==> src/rtl/pkt_pkg.sv <==
// Shared definitions for the frame receive path: word width, packet types, error codes, frame length.
// Frame length grows by one checksum word when PKT_RX_CHECKSUM_EN is defined.
package pkt_pkg;
  localparam int WORD_WIDTH = 16;
  localparam int DATA_WORDS = 8;

`ifdef PKT_RX_CHECKSUM_EN
  localparam int FRAME_LEN = DATA_WORDS + 1;
`else
  localparam int FRAME_LEN = DATA_WORDS;
`endif

  typedef enum logic [2:0] {
    PT_HEARTBEAT = 3'b000,
    PT_INVITE    = 3'b010,
    PT_DATA      = 3'b101,
    PT_INVALID   = 3'b111
  } pkt_type_e;

  typedef enum logic [1:0] {
    ERR_NONE     = 2'd0,
    ERR_TIMEOUT  = 2'd1,
    ERR_BAD_TYPE = 2'd2,
    ERR_CHECKSUM = 2'd3
  } err_code_e;
endpackage

==> src/rtl/pkt_rx_timeout.sv <==
// Inter-word gap counter: counts cycles while enabled and not cleared,
// and flags expiry on the TIMEOUT_CYCLES-th consecutive idle cycle.
module pkt_rx_timeout #(
  parameter int TIMEOUT_CYCLES = 64
) (
  input  logic clk,
  input  logic rst,
  input  logic en,
  input  logic clr,
  output logic expire
);
  localparam int CW = $clog2(TIMEOUT_CYCLES + 1);

  logic [CW-1:0] cnt;

  assign expire = en && !clr && (cnt == CW'(TIMEOUT_CYCLES - 1));

  always_ff @(posedge clk or posedge rst) begin
    if (rst) begin
      cnt <= '0;
    end else if (!en || clr || expire) begin
      cnt <= '0;
    end else begin
      cnt <= cnt + CW'(1);
    end
  end
endmodule

==> src/rtl/pkt_rx_parser.sv <==
// Word-serial frame receiver: collects a frame into shadow registers, validates it, then
// presents decoded fields until acknowledged. Optional checksum word: PKT_RX_CHECKSUM_EN.
import pkt_pkg::*;

module pkt_rx_parser #(
  parameter int                    TIMEOUT_CYCLES = 64,
  parameter logic [WORD_WIDTH-1:0] BCAST_ID       = 16'hFFFF
) (
  input  logic                  clk,
  input  logic                  rst,
  input  logic [WORD_WIDTH-1:0] rx_word,
  input  logic                  rx_valid,
  output logic                  rx_ready,
  input  logic [WORD_WIDTH-1:0] myNodeID,
  output logic [2:0]            fPacketType,
  output logic [WORD_WIDTH-1:0] fSourceID,
  output logic [WORD_WIDTH-1:0] fDestinationID,
  output logic [WORD_WIDTH-1:0] fSourceHops,
  output logic [WORD_WIDTH-1:0] fQValue,
  output logic [WORD_WIDTH-1:0] fEnergyLeft,
  output logic [WORD_WIDTH-1:0] fHopsFromCH,
  output logic [WORD_WIDTH-1:0] fChosenCH,
  output logic                  pkt_valid,
  input  logic                  pkt_ack,
  output logic                  iAmDestination,
  output logic                  rx_err,
  output logic [1:0]            err_code
);
  localparam logic [1:0] S_IDLE  = 2'd0;
  localparam logic [1:0] S_RECV  = 2'd1;
  localparam logic [1:0] S_CHECK = 2'd2;
  localparam logic [1:0] S_HOLD  = 2'd3;

  logic [1:0]            state;
  logic [3:0]            cnt;
  logic [3:0]            slot;
  logic                  accept;
  logic                  gap_en;
  logic                  expire;
  logic [2:0]            s_type;
  logic [WORD_WIDTH-1:0] s_src, s_dst, s_hops, s_q, s_energy, s_hch, s_ch;

  assign rx_ready       = !rst && (state == S_IDLE || state == S_RECV);
  assign accept         = rx_valid && rx_ready;
  assign slot           = (state == S_IDLE) ? 4'd0 : cnt;
  assign gap_en         = (state == S_RECV);
  assign pkt_valid      = (state == S_HOLD);
  assign iAmDestination = pkt_valid && (fDestinationID == myNodeID || fDestinationID == BCAST_ID);

  pkt_rx_timeout #(.TIMEOUT_CYCLES(TIMEOUT_CYCLES)) u_timeout (
    .clk    (clk),
    .rst    (rst),
    .en     (gap_en),
    .clr    (accept),
    .expire (expire)
  );

  // Shadow registers keep the visible fields untouched until a frame is validated.
  always_ff @(posedge clk) begin
    if (accept) begin
      case (slot)
        4'd0:    s_type   <= rx_word[15:13];
        4'd1:    s_src    <= rx_word;
        4'd2:    s_dst    <= rx_word;
        4'd3:    s_hops   <= rx_word;
        4'd4:    s_q      <= rx_word;
        4'd5:    s_energy <= rx_word;
        4'd6:    s_hch    <= rx_word;
        4'd7:    s_ch     <= rx_word;
        default: ;
      endcase
    end
  end

`ifdef PKT_RX_CHECKSUM_EN
  // Running XOR over all words; a good frame folds to zero once W8 is included.
  logic [WORD_WIDTH-1:0] csum;

  always_ff @(posedge clk) begin
    if (accept) begin
      csum <= (state == S_IDLE) ? rx_word : (csum ^ rx_word);
    end
  end
`endif

  always_ff @(posedge clk or posedge rst) begin
    if (rst) begin
      state          <= S_IDLE;
      cnt            <= 4'd0;
      rx_err         <= 1'b0;
      err_code       <= ERR_NONE;
      fPacketType    <= PT_INVALID;
      fSourceID      <= '0;
      fDestinationID <= '0;
      fSourceHops    <= 16'hFFFF;
      fQValue        <= '0;
      fEnergyLeft    <= '0;
      fHopsFromCH    <= 16'hFFFF;
      fChosenCH      <= '0;
    end else begin
      rx_err <= 1'b0;
      case (state)
        S_IDLE: begin
          if (accept) begin
            state <= S_RECV;
            cnt   <= 4'd1;
          end
        end
        S_RECV: begin
          if (expire) begin
            state    <= S_IDLE;
            rx_err   <= 1'b1;
            err_code <= ERR_TIMEOUT;
          end else if (accept) begin
            cnt <= cnt + 4'd1;
            if (cnt == 4'(FRAME_LEN - 1)) state <= S_CHECK;
          end
        end
        S_CHECK: begin
          if (s_type == PT_INVALID) begin
            state    <= S_IDLE;
            rx_err   <= 1'b1;
            err_code <= ERR_BAD_TYPE;
`ifdef PKT_RX_CHECKSUM_EN
          end else if (csum != '0) begin
            state    <= S_IDLE;
            rx_err   <= 1'b1;
            err_code <= ERR_CHECKSUM;
`endif
          end else begin
            state          <= S_HOLD;
            fPacketType    <= s_type;
            fSourceID      <= s_src;
            fDestinationID <= s_dst;
            fSourceHops    <= s_hops;
            fQValue        <= s_q;
            fEnergyLeft    <= s_energy;
            fHopsFromCH    <= s_hch;
            fChosenCH      <= s_ch;
          end
        end
        default: begin
          if (pkt_ack) state <= S_IDLE;
        end
      endcase
    end
  end
endmodule

==> config.mk <==
export PLATFORM = ihp-sg13g2
export DESIGN_NAME = pkt_rx_parser
export DESIGN_NICKNAME = d
export VERILOG_FILES = /design/src/rtl/pkt_pkg.sv /design/src/rtl/pkt_rx_timeout.sv /design/src/rtl/pkt_rx_parser.sv
export SDC_FILE = /design/constraint.sdc
export NUM_CORES = 1
export LEC_CHECK = 0
export ABC_AREA = 1
export BUFFER_PORTS_ARGS = -buffer_cell sg13g2_buf_2
export CAP_MARGIN = 40
export CELL_PAD_IN_SITES_DETAIL_PLACEMENT = 2
export CELL_PAD_IN_SITES_GLOBAL_PLACEMENT = 2
export CORE_ASPECT_RATIO = 0.9
export CORE_MARGIN = 20
export CORE_UTILIZATION = 39
export DETAILED_ROUTE_END_ITERATION = 16
export GPL_TIMING_DRIVEN = 0
export PLACE_DENSITY_LB_ADDON = 0.3
export SYNTH_ARGS = -nofsm -noshare
export SYNTH_HDL_FRONTEND = slang
export SYNTH_SLANG_ARGS = --single-unit
==> constraint.sdc <==
create_clock -name clk -period 2.84 [get_ports clk]
set_input_delay 0 -clock clk [delete_from_list [all_inputs] [get_ports clk]]
set_output_delay 0 -clock clk [all_outputs]
set_load 0.03 [all_outputs]
Yosys cells after proc, flatten, opt, wreduce, memory -nomap -nowiden
Index checks and enable logic that the tools add are counted.
Storage, ports and cells
  register bits after elaboration: 246
  word-level logic and storage cells: 94
  input port bits: 36
  output and inout port bits: 121
Cells by class
  eq/ne operators: 22
  bitwise gates (word level): 1
  muxes and demuxes: 19
  reductions and logical operators: 29
  add/sub/neg operators: 2
Operator list (count)
  $eq A4 B3 Y1 const B: 5
  $reduce_and A2 Y1: 9
  $eq A16 B16 Y1: 1
  $eq A16 B16 Y1 const B: 1
  $mux W2: 8
  $mux W4: 4
  $eq A4 B2 Y1 const B: 2
  $ne A2 B2 Y1 const B: 4
  $pmux W4 S2: 1
  $reduce_and A4 Y1: 2
  $add A7 B1 Y7 const B: 1
  $eq A7 B6 Y1 const B: 1
  $mux W7: 1
  $ne A3 B3 Y1 const B: 2
  $pmux W2 S3: 1
  $logic_and A1 B1 Y1: 5
  $add A4 B1 Y4 const B: 1
  $eq A2 B2 Y1 const B: 2
  $eq A4 B1 Y1 const B: 1
  $logic_not A4 Y1: 1
  $logic_or A1 B1 Y1: 4
  $pmux W2 S2: 1
  $reduce_bool A2 Y1: 2
  $reduce_bool A4 Y1: 1
  9 further kinds: 12

Logic depth before layout (Yosys ltp)
Gate-level depths: netlist of run 1.
  depth in word-level cells: 9
  depth in mapped cells: 9
  mapped depth without buffers: 8

Modules after synthesis
A second synthesis of run 1 with hierarchy kept.
Second synthesis, totals
  cell total of the unflattened synthesis: 876
  area total of the unflattened synthesis: 17973.4 µm²
By module, submodules not included
  pkt_rx_parser: cells each 839, area each 17369.2 µm², seq. area each 11708.3 µm², times used 1
  pkt_rx_timeout: cells each 37, area each 604.2 µm², seq. area each 342.9 µm², times used 1

Least setup slack after synthesis of run 1
No wires, ideal clock.
  path kind: reg-to-reg
  from: reg state[1]
  to: reg fChosenCH[10]
  period minus slack after synthesis: 1109 ps
  path buffers: 3
  arrival time: 986 ps
  path slack: 1731 ps
  required time: 2718 ps
  cell stages (with the launch flop): 8
  setup time: 122 ps
  path through: dfrbpq_1 -> inv_1 -> nor2_1 -> nand2_1 -> buf_1 -> buf_1 -> buf_1 -> mux2_1
Between the ends
  longest elaborated chain between the ends: 2
Ends and longest elaborated chain
  from (decl): line pkt_rx_parser.sv:34  | logic [1:0] state;
  from (signal assigned): line pkt_rx_parser.sv:88  | state <= S_IDLE;
  from (signal assigned): line pkt_rx_parser.sv:105  | state <= S_RECV;
  from (signal assigned): line pkt_rx_parser.sv:111  | state <= S_IDLE;
  $eq A2 B2 Y1: line pkt_rx_parser.sv:102  | case (state)
  $reduce_and A2 Y1 (no line)
  to (signal assigned): line pkt_rx_parser.sv:139  | fChosenCH <= s_ch;
  to (decl): line pkt_rx_parser.sv:22  | output logic [WORD_WIDTH-1:0] fChosenCH,
No other way between the ends.
A chain may end at the register's enable or synchronous reset.

Worst setup path in the final report of run 1
  from: reg state[1]
  to: reg fChosenCH[2]
Same word-level chain as after synthesis.

==> flow_metrics.tcl, run 1 <==
set metrics [dict create \
    synthTopCellsByCount "dfrbpq_1 (246), nand2_1 (162), o21ai_1 (143)" \
    cts_setup_buffers 0 \
    cp.required_ns 3.01 \
    vias 7077 \
    drtIter0Drc 298 \
    power_density_nw_per_um2 561 \
    drtPass1Iterations 4 \
    syn_avg_cell_area_sq_um 20.3 \
    finalCritPeriodShare_pct 63.4 \
    setup_viol 0 \
    skew_ns 0.00555 \
    rr_endpoint "fChosenCH[2]" \
    clk_pin_slew_ns 0.03 \
    nFillCells 2735 \
    ff_latch_area_sq_um 12100 \
    syn-cell-area_sq_um 17900 \
    fmax_mhz 555 \
    cts-buffers-inserted 40 \
    cts_root_buf "buf_8" \
    worstSetupEndpoint "fChosenCH[2]" \
    postRouteAntennaNets 0 \
    clockBufferDepth 3 \
    setup_tns_ns 0 \
    status "complete, no violations" \
    slowest_delay_ns 0.27 \
    diodes 0 \
    ys.flop_type "dfrbpq_1" \
    critPathMaxFanout 8 \
    io_buffer_count 156 \
    cts-resized-gates 0 \
    via_per_inst 5.64 \
    setup_ws_ns 1.04 \
    dp_hpwl_microns 32700 \
    p_leak_nw 1540 \
    final_nets 1290 \
    slew_viol_final 0 \
    r2r_slack_ns 1.04 \
    reg2regPathDepth 9 \
    hold_class "in -> reg" \
    syn_to_final_growth_pct 24.6 \
    utilization_pct 49.3 \
    arrival_ns 1.97 \
    ir_drop_v 0.00579 \
    yosysTopAreaCell "dfrbpq_1" \
    cts_tree "done" \
    gp_congestion 0.497 \
    placed_cell_area_sq_um 20600 \
    holdCritStartpoint "rst" \
    hold_viol 0 \
    slew_headroom_pct 82.9 \
    worst_path_most_repeated_cell "buf_1" \
    startpoint "state[1]" \
    drive_gt1_share_pct 18.3 \
    synth-seq-area-share_pct 67.5 \
    wl_per_cell_microns 34.4 \
    worstSetupEndpointType "flip-flop" \
    finalCriticalPeriod_ns 1.80 \
    initial_core_util_pct 39.6 \
    slowest_stage "buf_1" \
    metal3_length_microns 20100 \
    synth.most_common_cell "dfrbpq_1" \
    die_h_microns 243 \
    rsz0062_at_grt "false" \
    reg2reg_from "state[1]" \
    synth-seq-cells 246 \
    chipWidth_microns 266 \
    synth_area_leaders "dfrbpq_1 (67%), o21ai_1 (7.3%), mux2_1 (6.7%)" \
    path_buf_inv 6 \
    htreeDepth 3 \
    multi_input_area_sq_um 4900 \
    grt_pass1_wl_microns 63600 \
    grtUsageTotal_pct 8.86 \
    rows 53 \
    grt_overflow 0 \
    detail_route.wirelength_microns 43100 \
    crit_family "buffers and inverters" \
    grt_max_degree 9 \
    drc 0 \
    synth_cell_types 22 \
    dieArea_sq_um 64500 \
    drv_fanout 0 \
    grt_pass1_vias 7978 \
    core-area_sq_um 45100 \
    pin_count 157 \
    wl_metal4_microns 292 \
    drv_cap 0 \
    pre_cts_slack_ns 1.02 \
    clock_latency_ns 0.29 \
    tap_cells 0 \
    yosysWarnings 1 \
    postLayoutCellArea_sq_um 22300 \
    numClockSinks 246 \
    synth_top_cell_area_share_pct 67.5 \
    critPathKind "reg -> reg" \
    path_cells "inv_1, nor2_1, nand2_1, buf_1, buf_1, buf_1, buf_1, buf_1, mux2_1" \
    worstMarginPinSlew_ns 0.429 \
    metal2Wirelength_microns 22700 \
    worst-path-stages 9 \
    syn-instance-count 878 \
    antenna_found_initial 0 \
    start_kind "flip-flop" \
]
## sequential cells by signal, summed over array words and instances (netlist names)
name            count
cnt                 4
err_code            2
fChosenCH          16
fDestinationID     16
fEnergyLeft        16
fHopsFromCH        16
fPacketType         3
fQValue            16
fSourceHops        16
fSourceID          16
rx_err              1
s_ch               16
s_dst              16
s_energy           16
s_hch              16
s_hops             16
s_q                16
s_src              16
s_type              3
state               2
u_timeout.cnt       7
## cell families after synthesis
logic type / Yosys count / synth area share [%]
buffers and inverters: 127 / 5.04
DFF: 246 / 67.5
muxes: 66 / 6.70
other: 1 / 0.0406
AOI/OAI and AO/OA: 179 / 9.12
xor gates and xnor gates: 11 / 0.894
and+or+nand+nor: 248 / 10.7
## through the flow
stage	hold WS [ns]	std cells	total power [mW]
finish	0.0487	1254	12.5
global route	0.0413	1254	13.0
CTS	0.0149	1254	12.6
detailed placement	0.215	1211	9.66
global placement	0.208	1148	9.53
floorplan	0.0770	992	8.53
## layout by cell type, fill, tap and decap left out
cell type,Yosys,final
dfrbpq_1,246,246
inv_1,86,86
a21oi_1,33,33
a22oi_1,3,3
o21ai_1,143,143
nor3_1,7,7
mux2_1,66,66
inv_2,0,1
nor2b_1,4,4
buf_1,21,84
buf_8,0,9
nor2_2,1,1
tiehi,1,115
nand3_1,7,7
nand2b_1,2,2
nor3_2,3,3
nor2_1,48,48
nand2_1,162,162
xor2_1,11,11
buf_16,0,32
buf_2,2,158
nand4_1,1,1
nor4_1,6,6
nand2_2,7,7
dlygate4sd3_1,0,1
buf_4,18,18
## worst min path at each step
stage | to | slack (ns) | cells past startpoint
after floorplan | rx_ready | 0.08 | 1
after global placement | rx_ready | 0.21 | 3
after detailed placement | rx_ready | 0.22 | 3
after CTS | s_type[0] | 0.01 | 4
after global routing | s_type[0] | 0.04 | 4
final | s_type[0] | 0.05 | 4
## where the power goes
| part | internal, mW | switching (mW) | total, mW |
|---|---|---|---|
| registers | 6.47 | 0.487 | 6.95 |
| logic | 0.991 | 1.65 | 2.65 |
| clock network | 1.87 | 1.01 | 2.88 |
| total | 9.33 | 3.15 | 12.5 |
## metal layers
layer	up-vias	part of all wire (%)	GRT usage [%]
Metal5	-	0	0
Metal2	3339	53	21.3
Metal1	3711	-	-
Metal4	0	0.68	0
Metal3	27	47	14.7
## timing repair
item                                   in CTS  in global routing
setup endpoints to repair                   0                  0
endpoints found under the hold margin       1                  0
hold buffers                                1                  0
## worst min-delay path, cell delays in order
cell and delay (ns):
buf_2 0.07, nor3_2 0.05, nand2_1 0.11, o21ai_1 0.07
## cell type report
class | count | share of cell area (%)
buffer | 41 | 1.94
timing repair buffer | 220 | 8.49
clock inverter | 1 | 0.0326
multi-input combinational | 504 | 22.0
inverter | 86 | 2.10
clock buffer | 41 | 7.48
sequential | 246 | 54.2
tie | 115 | 3.75
No activity file was read; power rests on OpenSTA's default activity.
==> run 2, diff against run 1 <==
Settings changed: CORE_UTILIZATION 39 to 35.
Clock period 2.84 ns to 1.6 ns, I/O delays scaled along.
==> run 2 against run 1 <==
  * Critical path depth did not move
  * Utilization fell by 4.0 points
  * Clock power rose by 78%
  * Register-to-register slack got worse by 0.93 ns
  * Flip-flop and latch count did not move
  * Die area rose by 9.6%
  * First-iteration DRC count fell by 16%
  * Final cell count rose by 0.80%
  * Largest power group unchanged
==> flow_metrics.tcl, run 2 (synthesis gave the netlist of run 1 again) <==
set metrics [dict create \
    cp.required_ns 1.76 \
    syn_to_final_growth_pct 25.5 \
    worst-path-stages 9 \
    numClockSinks 246 \
    drv_fanout 0 \
    ir_drop_v 0.0156 \
    skew_ns 0.00663 \
    grt_max_degree 9 \
    core-area_sq_um 49400 \
    final_common_cell "dfrbpq_1" \
    power_density_nw_per_um2 989 \
    slew_headroom_pct 82.2 \
    slowest_delay_ns 0.21 \
    postRouteAntennaNets 0 \
    grt_pass1_wl_microns 64900 \
    io_buffer_count 156 \
    arrival_ns 1.65 \
    finalCritPeriodShare_pct 93.3 \
    path_buf_inv 3 \
    path_cells "nor3_2, buf_8, nand2_2, nor3_2, nand2_2, buf_4, buf_2, nand2_1, o21ai_1" \
    dieArea_sq_um 70700 \
    wl_per_cell_microns 35.3 \
    layout.cells.most_common_list "dfrbpq_1 (245), buf_2 (185), nand2_1 (161), o21ai_1 (143), tiehi (115)" \
    drtPass1Iterations 4 \
    clk_pin_slew_ns 0.03 \
    critPathMaxFanout 8 \
    initial_core_util_pct 36.2 \
    start_kind "flip-flop" \
    rows 55 \
    vias 7097 \
    die_h_microns 254 \
    gp_congestion 0.522 \
    htreeDepth 3 \
    crit_family "simple AND/OR/NAND/NOR gates" \
    clockBufferDepth 3 \
    tap_cells 0 \
    hold_class "in -> reg" \
    drc 0 \
    dp_hpwl_microns 33200 \
    drive_gt1_share_pct 20.8 \
    slowest_stage "dfrbpq_2" \
    hold_viol 0 \
    cts_tree "done" \
    drv_cap 0 \
    setup_viol 0 \
    setup_ws_ns 0.108 \
    final_nets 1300 \
    pre_cts_slack_ns -0.228 \
    clock_latency_ns 0.29 \
    slew_viol_final 0 \
    placedCellCount 1209 \
    grt_overflow 0 \
    critPathKind "reg -> reg" \
    reg2regPathDepth 9 \
    grtUsageTotal_pct 8.16 \
    worstSetupEndpointType "flip-flop" \
    drtIter0Drc 250 \
    final-instance-count-excl-fill 1264 \
    whs_path_depth 3 \
    cts_root_buf "buf_8" \
    pin_count 157 \
    fmax_mhz 670 \
    grt_pass1_vias 8132 \
    antenna_found_initial 0 \
    via_per_inst 5.61 \
    status "complete, no violations" \
    detail_route.wirelength_microns 44600 \
    worstMarginPinSlew_ns 0.446 \
    diodes 0 \
    cts-buffers-inserted 40 \
    p_leak_nw 1790 \
    chipWidth_microns 278 \
    finalCriticalPeriod_ns 1.49 \
]
-- run 2: cell count changes in the layout (fill, tap and decap cells not counted) --
cell	before	now
nand2_1	162	161
dfrbpq_2	0	1
dfrbpq_1	246	245
inv_2	1	2
buf_2	158	185
inv_1	86	85
buf_8	9	10
buf_4	18	21
nand2_2	7	8
buf_1	84	63
-- run 2: worst paths after layout --
kind                            start               to  slack [ns]
max reg2reg                  state[1]       s_hops[15]        0.11
min reg2reg                 s_hch[14]  fHopsFromCH[14]        0.27
max in group asynchronous         rst      fQValue[15]        0.77
min                        rx_word[0]          s_ch[0]        0.12
max                          state[1]       s_hops[15]        0.11
min in group asynchronous         rst     fSourceID[2]        0.20
-- run 2: repair_timing --
action | 4_1_cts | 5_1_grt
endpoints found under the setup margin | 136 | 144
hold endpoints to repair | 1 | 0
hold buffers | 1 | 0
setup buffers | 2 | 11
pin swaps | 3 | 5
resized for setup | 14 | 23
-- run 2: through the flow --
stage / cell area [sq um] / utilization, % / hold WS, ns / power [mW] / TNS [ns]
after global placement: 20100 / 40.7 / 0.215 / 16.9 / -58.92
after detailed placement: 20500 / 41.6 / 0.225 / 17.2 / -14.59
after floorplan: 18700 / - / 0.0770 / 15.1 / 0
after CTS: 22300 / 45.1 / 0.0397 / 22.3 / 0
final: 22400 / 45.4 / 0.122 / 22.2 / 0
after global routing: 22400 / 45.4 / 0.138 / 23.1 / -0.00525
-- run 2: power by group --
| group | total [mW] | internal (mW) | switching, mW |
|---|---|---|---|
| registers | 12.4 | 11.5 | 0.875 |
| clock network | 5.12 | 3.32 | 1.80 |
| logic | 4.71 | 1.79 | 2.92 |
| total | 22.2 | 16.6 | 5.59 |
-- run 2: area by class of cell --
cell class / count / area (sq um)
Buffer: 40 / 426
Inverter: 86 / 470
Timing Repair Buffer: 231 / 2050
Multi-Input combinational cell: 504 / 4910
Tie cell: 115 / 835
Clock buffer: 41 / 1660
Fill cell: 3112 / 27000
Clock inverter: 1 / 7.26
Sequential cell: 246 / 12100
-- run 2: metal layers --
layer | vias to the layer above | GRT usage, % | routed length [microns]
Metal5 | - | 0 | 0
Metal4 | 0 | 0 | 339
Metal3 | 19 | 14.1 | 21200
Metal2 | 3348 | 19.0 | 23100
Metal1 | 3730 | - | -
-- run 2: tightest hold or removal path, stage by stage --
cell and delay, ns:
buf_2 0.05, inv_1 0.18, a21oi_1 0.11
==> run 3, diff against run 2 <==
Settings changed: CELL_PAD_IN_SITES_DETAIL_PLACEMENT 2 to default, CELL_PAD_IN_SITES_GLOBAL_PLACEMENT 2 to default, CORE_UTILIZATION 35 to 50.
==> run 3 against run 2 <==
  * Flip-flop and latch count unchanged
  * Sequential power about the same
  * Count of clock-buffer cells in the layout unchanged
==> flow_metrics.tcl, run 3 (synthesis gave the netlist of run 1 again) <==
set metrics [dict create \
    status "complete, no violations" \
    vias 7106 \
    numClockSinks 246 \
    hold_class "in -> reg" \
    finalCriticalPeriod_ns 1.49 \
    gp_congestion 0.530 \
    swShare_pct 24.7 \
    fmax_mhz 669 \
    via_per_inst 5.60 \
    clockBufferDepth 3 \
    io_buffer_count 156 \
    placedCellCount 1211 \
    initial_core_util_pct 51.7 \
    worstMarginPinSlew_ns 0.397 \
    p_switching_mw 5.43 \
    syn_to_final_growth_pct 25.6 \
    slew_headroom_pct 84.2 \
    combPwrFrac_pct 21.0 \
    finalCritPeriodShare_pct 93.4 \
    critPathKind "reg -> reg" \
    diodes 0 \
    slowest_stage "dfrbpq_1" \
    final_common_cell "dfrbpq_1" \
    p_seq_share_pct 56.0 \
    slowest_delay_ns 0.22 \
    clkPwrFrac_pct 23.0 \
    postRouteAntennaNets 0 \
    critPathMaxFanout 8 \
    timing.hold.ws_ns 0.0760 \
    postLayoutCellArea_sq_um 22400 \
    chipWidth_microns 239 \
    dieArea_sq_um 52500 \
    final_nets 1305 \
    drive_gt1_share_pct 19.8 \
    path_cells "nor3_2, buf_4, nand2_2, nor3_2, buf_1, nand2_2, buf_4, buf_2, o21ai_1" \
    setup_ws_ns 0.106 \
    core-area_sq_um 34600 \
    placed_cell_area_sq_um 20600 \
    path_buf_inv 4 \
    grtUsageTotal_pct 9.35 \
    skew_ns 0.00351 \
    die_h_microns 219 \
    cp.required_ns 1.75 \
    pin_count 157 \
    p_int_mw 16.6 \
    utilization_pct 64.9 \
    worstSetupEndpointType "flip-flop" \
    drc 0 \
    tap_cells 0 \
    grt_max_degree 9 \
    drv_cap 0 \
    grt_pass1_wl_microns 55700 \
    rows 46 \
    crit_family "buffers and inverters" \
    grt_overflow 0 \
    ir_drop_v 0.0358 \
    detail_route.wirelength_microns 37800 \
    grt_pass1_vias 7486 \
    setup_tns_ns 0 \
    setup_viol 0 \
    start_kind "flip-flop" \
    p_leak_nw 915 \
    cts-buffers-inserted 40 \
    drtIter0Drc 237 \
    power_density_nw_per_um2 982 \
    wl_per_cell_microns 29.8 \
    htreeDepth 3 \
    cts_tree "done" \
    layout.cells.most_common_list "dfrbpq_1 (246), buf_2 (173), nand2_1 (162), o21ai_1 (143), tiehi (115)" \
    slew_viol_final 0 \
    drv_fanout 0 \
    antenna_found_initial 0 \
    final-instance-count-excl-fill 1269 \
    hold_viol 0 \
    totalPowerFinal_mw 22.0 \
    clock_latency_ns 0.29 \
    cts_root_buf "buf_8" \
    dp_hpwl_microns 28200 \
    drtPass1Iterations 4 \
    clk_pin_slew_ns 0.02 \
    pre_cts_slack_ns -0.222 \
    arrival_ns 1.64 \
]
[run 3: repair_timing]
item / in CTS / in global routing
endpoints found under the hold margin: 1 / 0
resized for setup: 9 / 17
setup endpoints to repair: 73 / 147
setup buffers: 0 / 15
pin swaps: 0 / 4
hold buffers: 1 / 0
[run 3: per-layer routing]
layer	track usage (%)	routed length (microns)	vias to the layer above
Metal5	0	0	-
Metal4	0	310	0
Metal3	15.8	17700	63
Metal2	22.2	19700	3305
Metal1	-	-	3738
[run 3: area by class of cell]
class                           count  area [sq um]
Sequential cell                   246         12100
Fill cell                        1631         12100
Buffer                             41           437
Timing Repair Buffer              235          2060
Clock inverter                      1          7.26
Inverter                           86           470
Clock buffer                       41          1660
Multi-Input combinational cell    504          4910
Tie cell                          115           835
[run 3: worst min-delay path, delay by kind of cell]
family	cells	cell delay, ns
AND/OR/NAND/NOR	2	0.09
AO/OA/AOI/OAI	1	0.05
buffers and inverters	2	0.17
[run 3: worst paths after layout]
check,start,to,depth (start not counted),slack (ns)
setup / recovery,state[1],s_src[2],9,0.11
hold / removal,rst,cnt[0],5,0.08
setup reg to reg,state[1],s_src[2],9,0.11
hold reg to reg,s_hch[4],fHopsFromCH[4],1,0.27
max in group asynchronous,rst,fSourceID[4],6,0.65
min in group asynchronous,rst,fDestinationID[4],4,0.30
[run 3: power groups by stage]
stage	Clock (mW)	Sequential [mW]	Combinational [mW]
4_1_cts	5.09	12.3	4.65
3_5_place_dp	0	12.4	4.62
5_1_grt	5.30	12.5	5.04
2_1_floorplan	0	12.9	2.26
6_report	5.07	12.3	4.62
3_3_place_gp	0	12.3	4.44
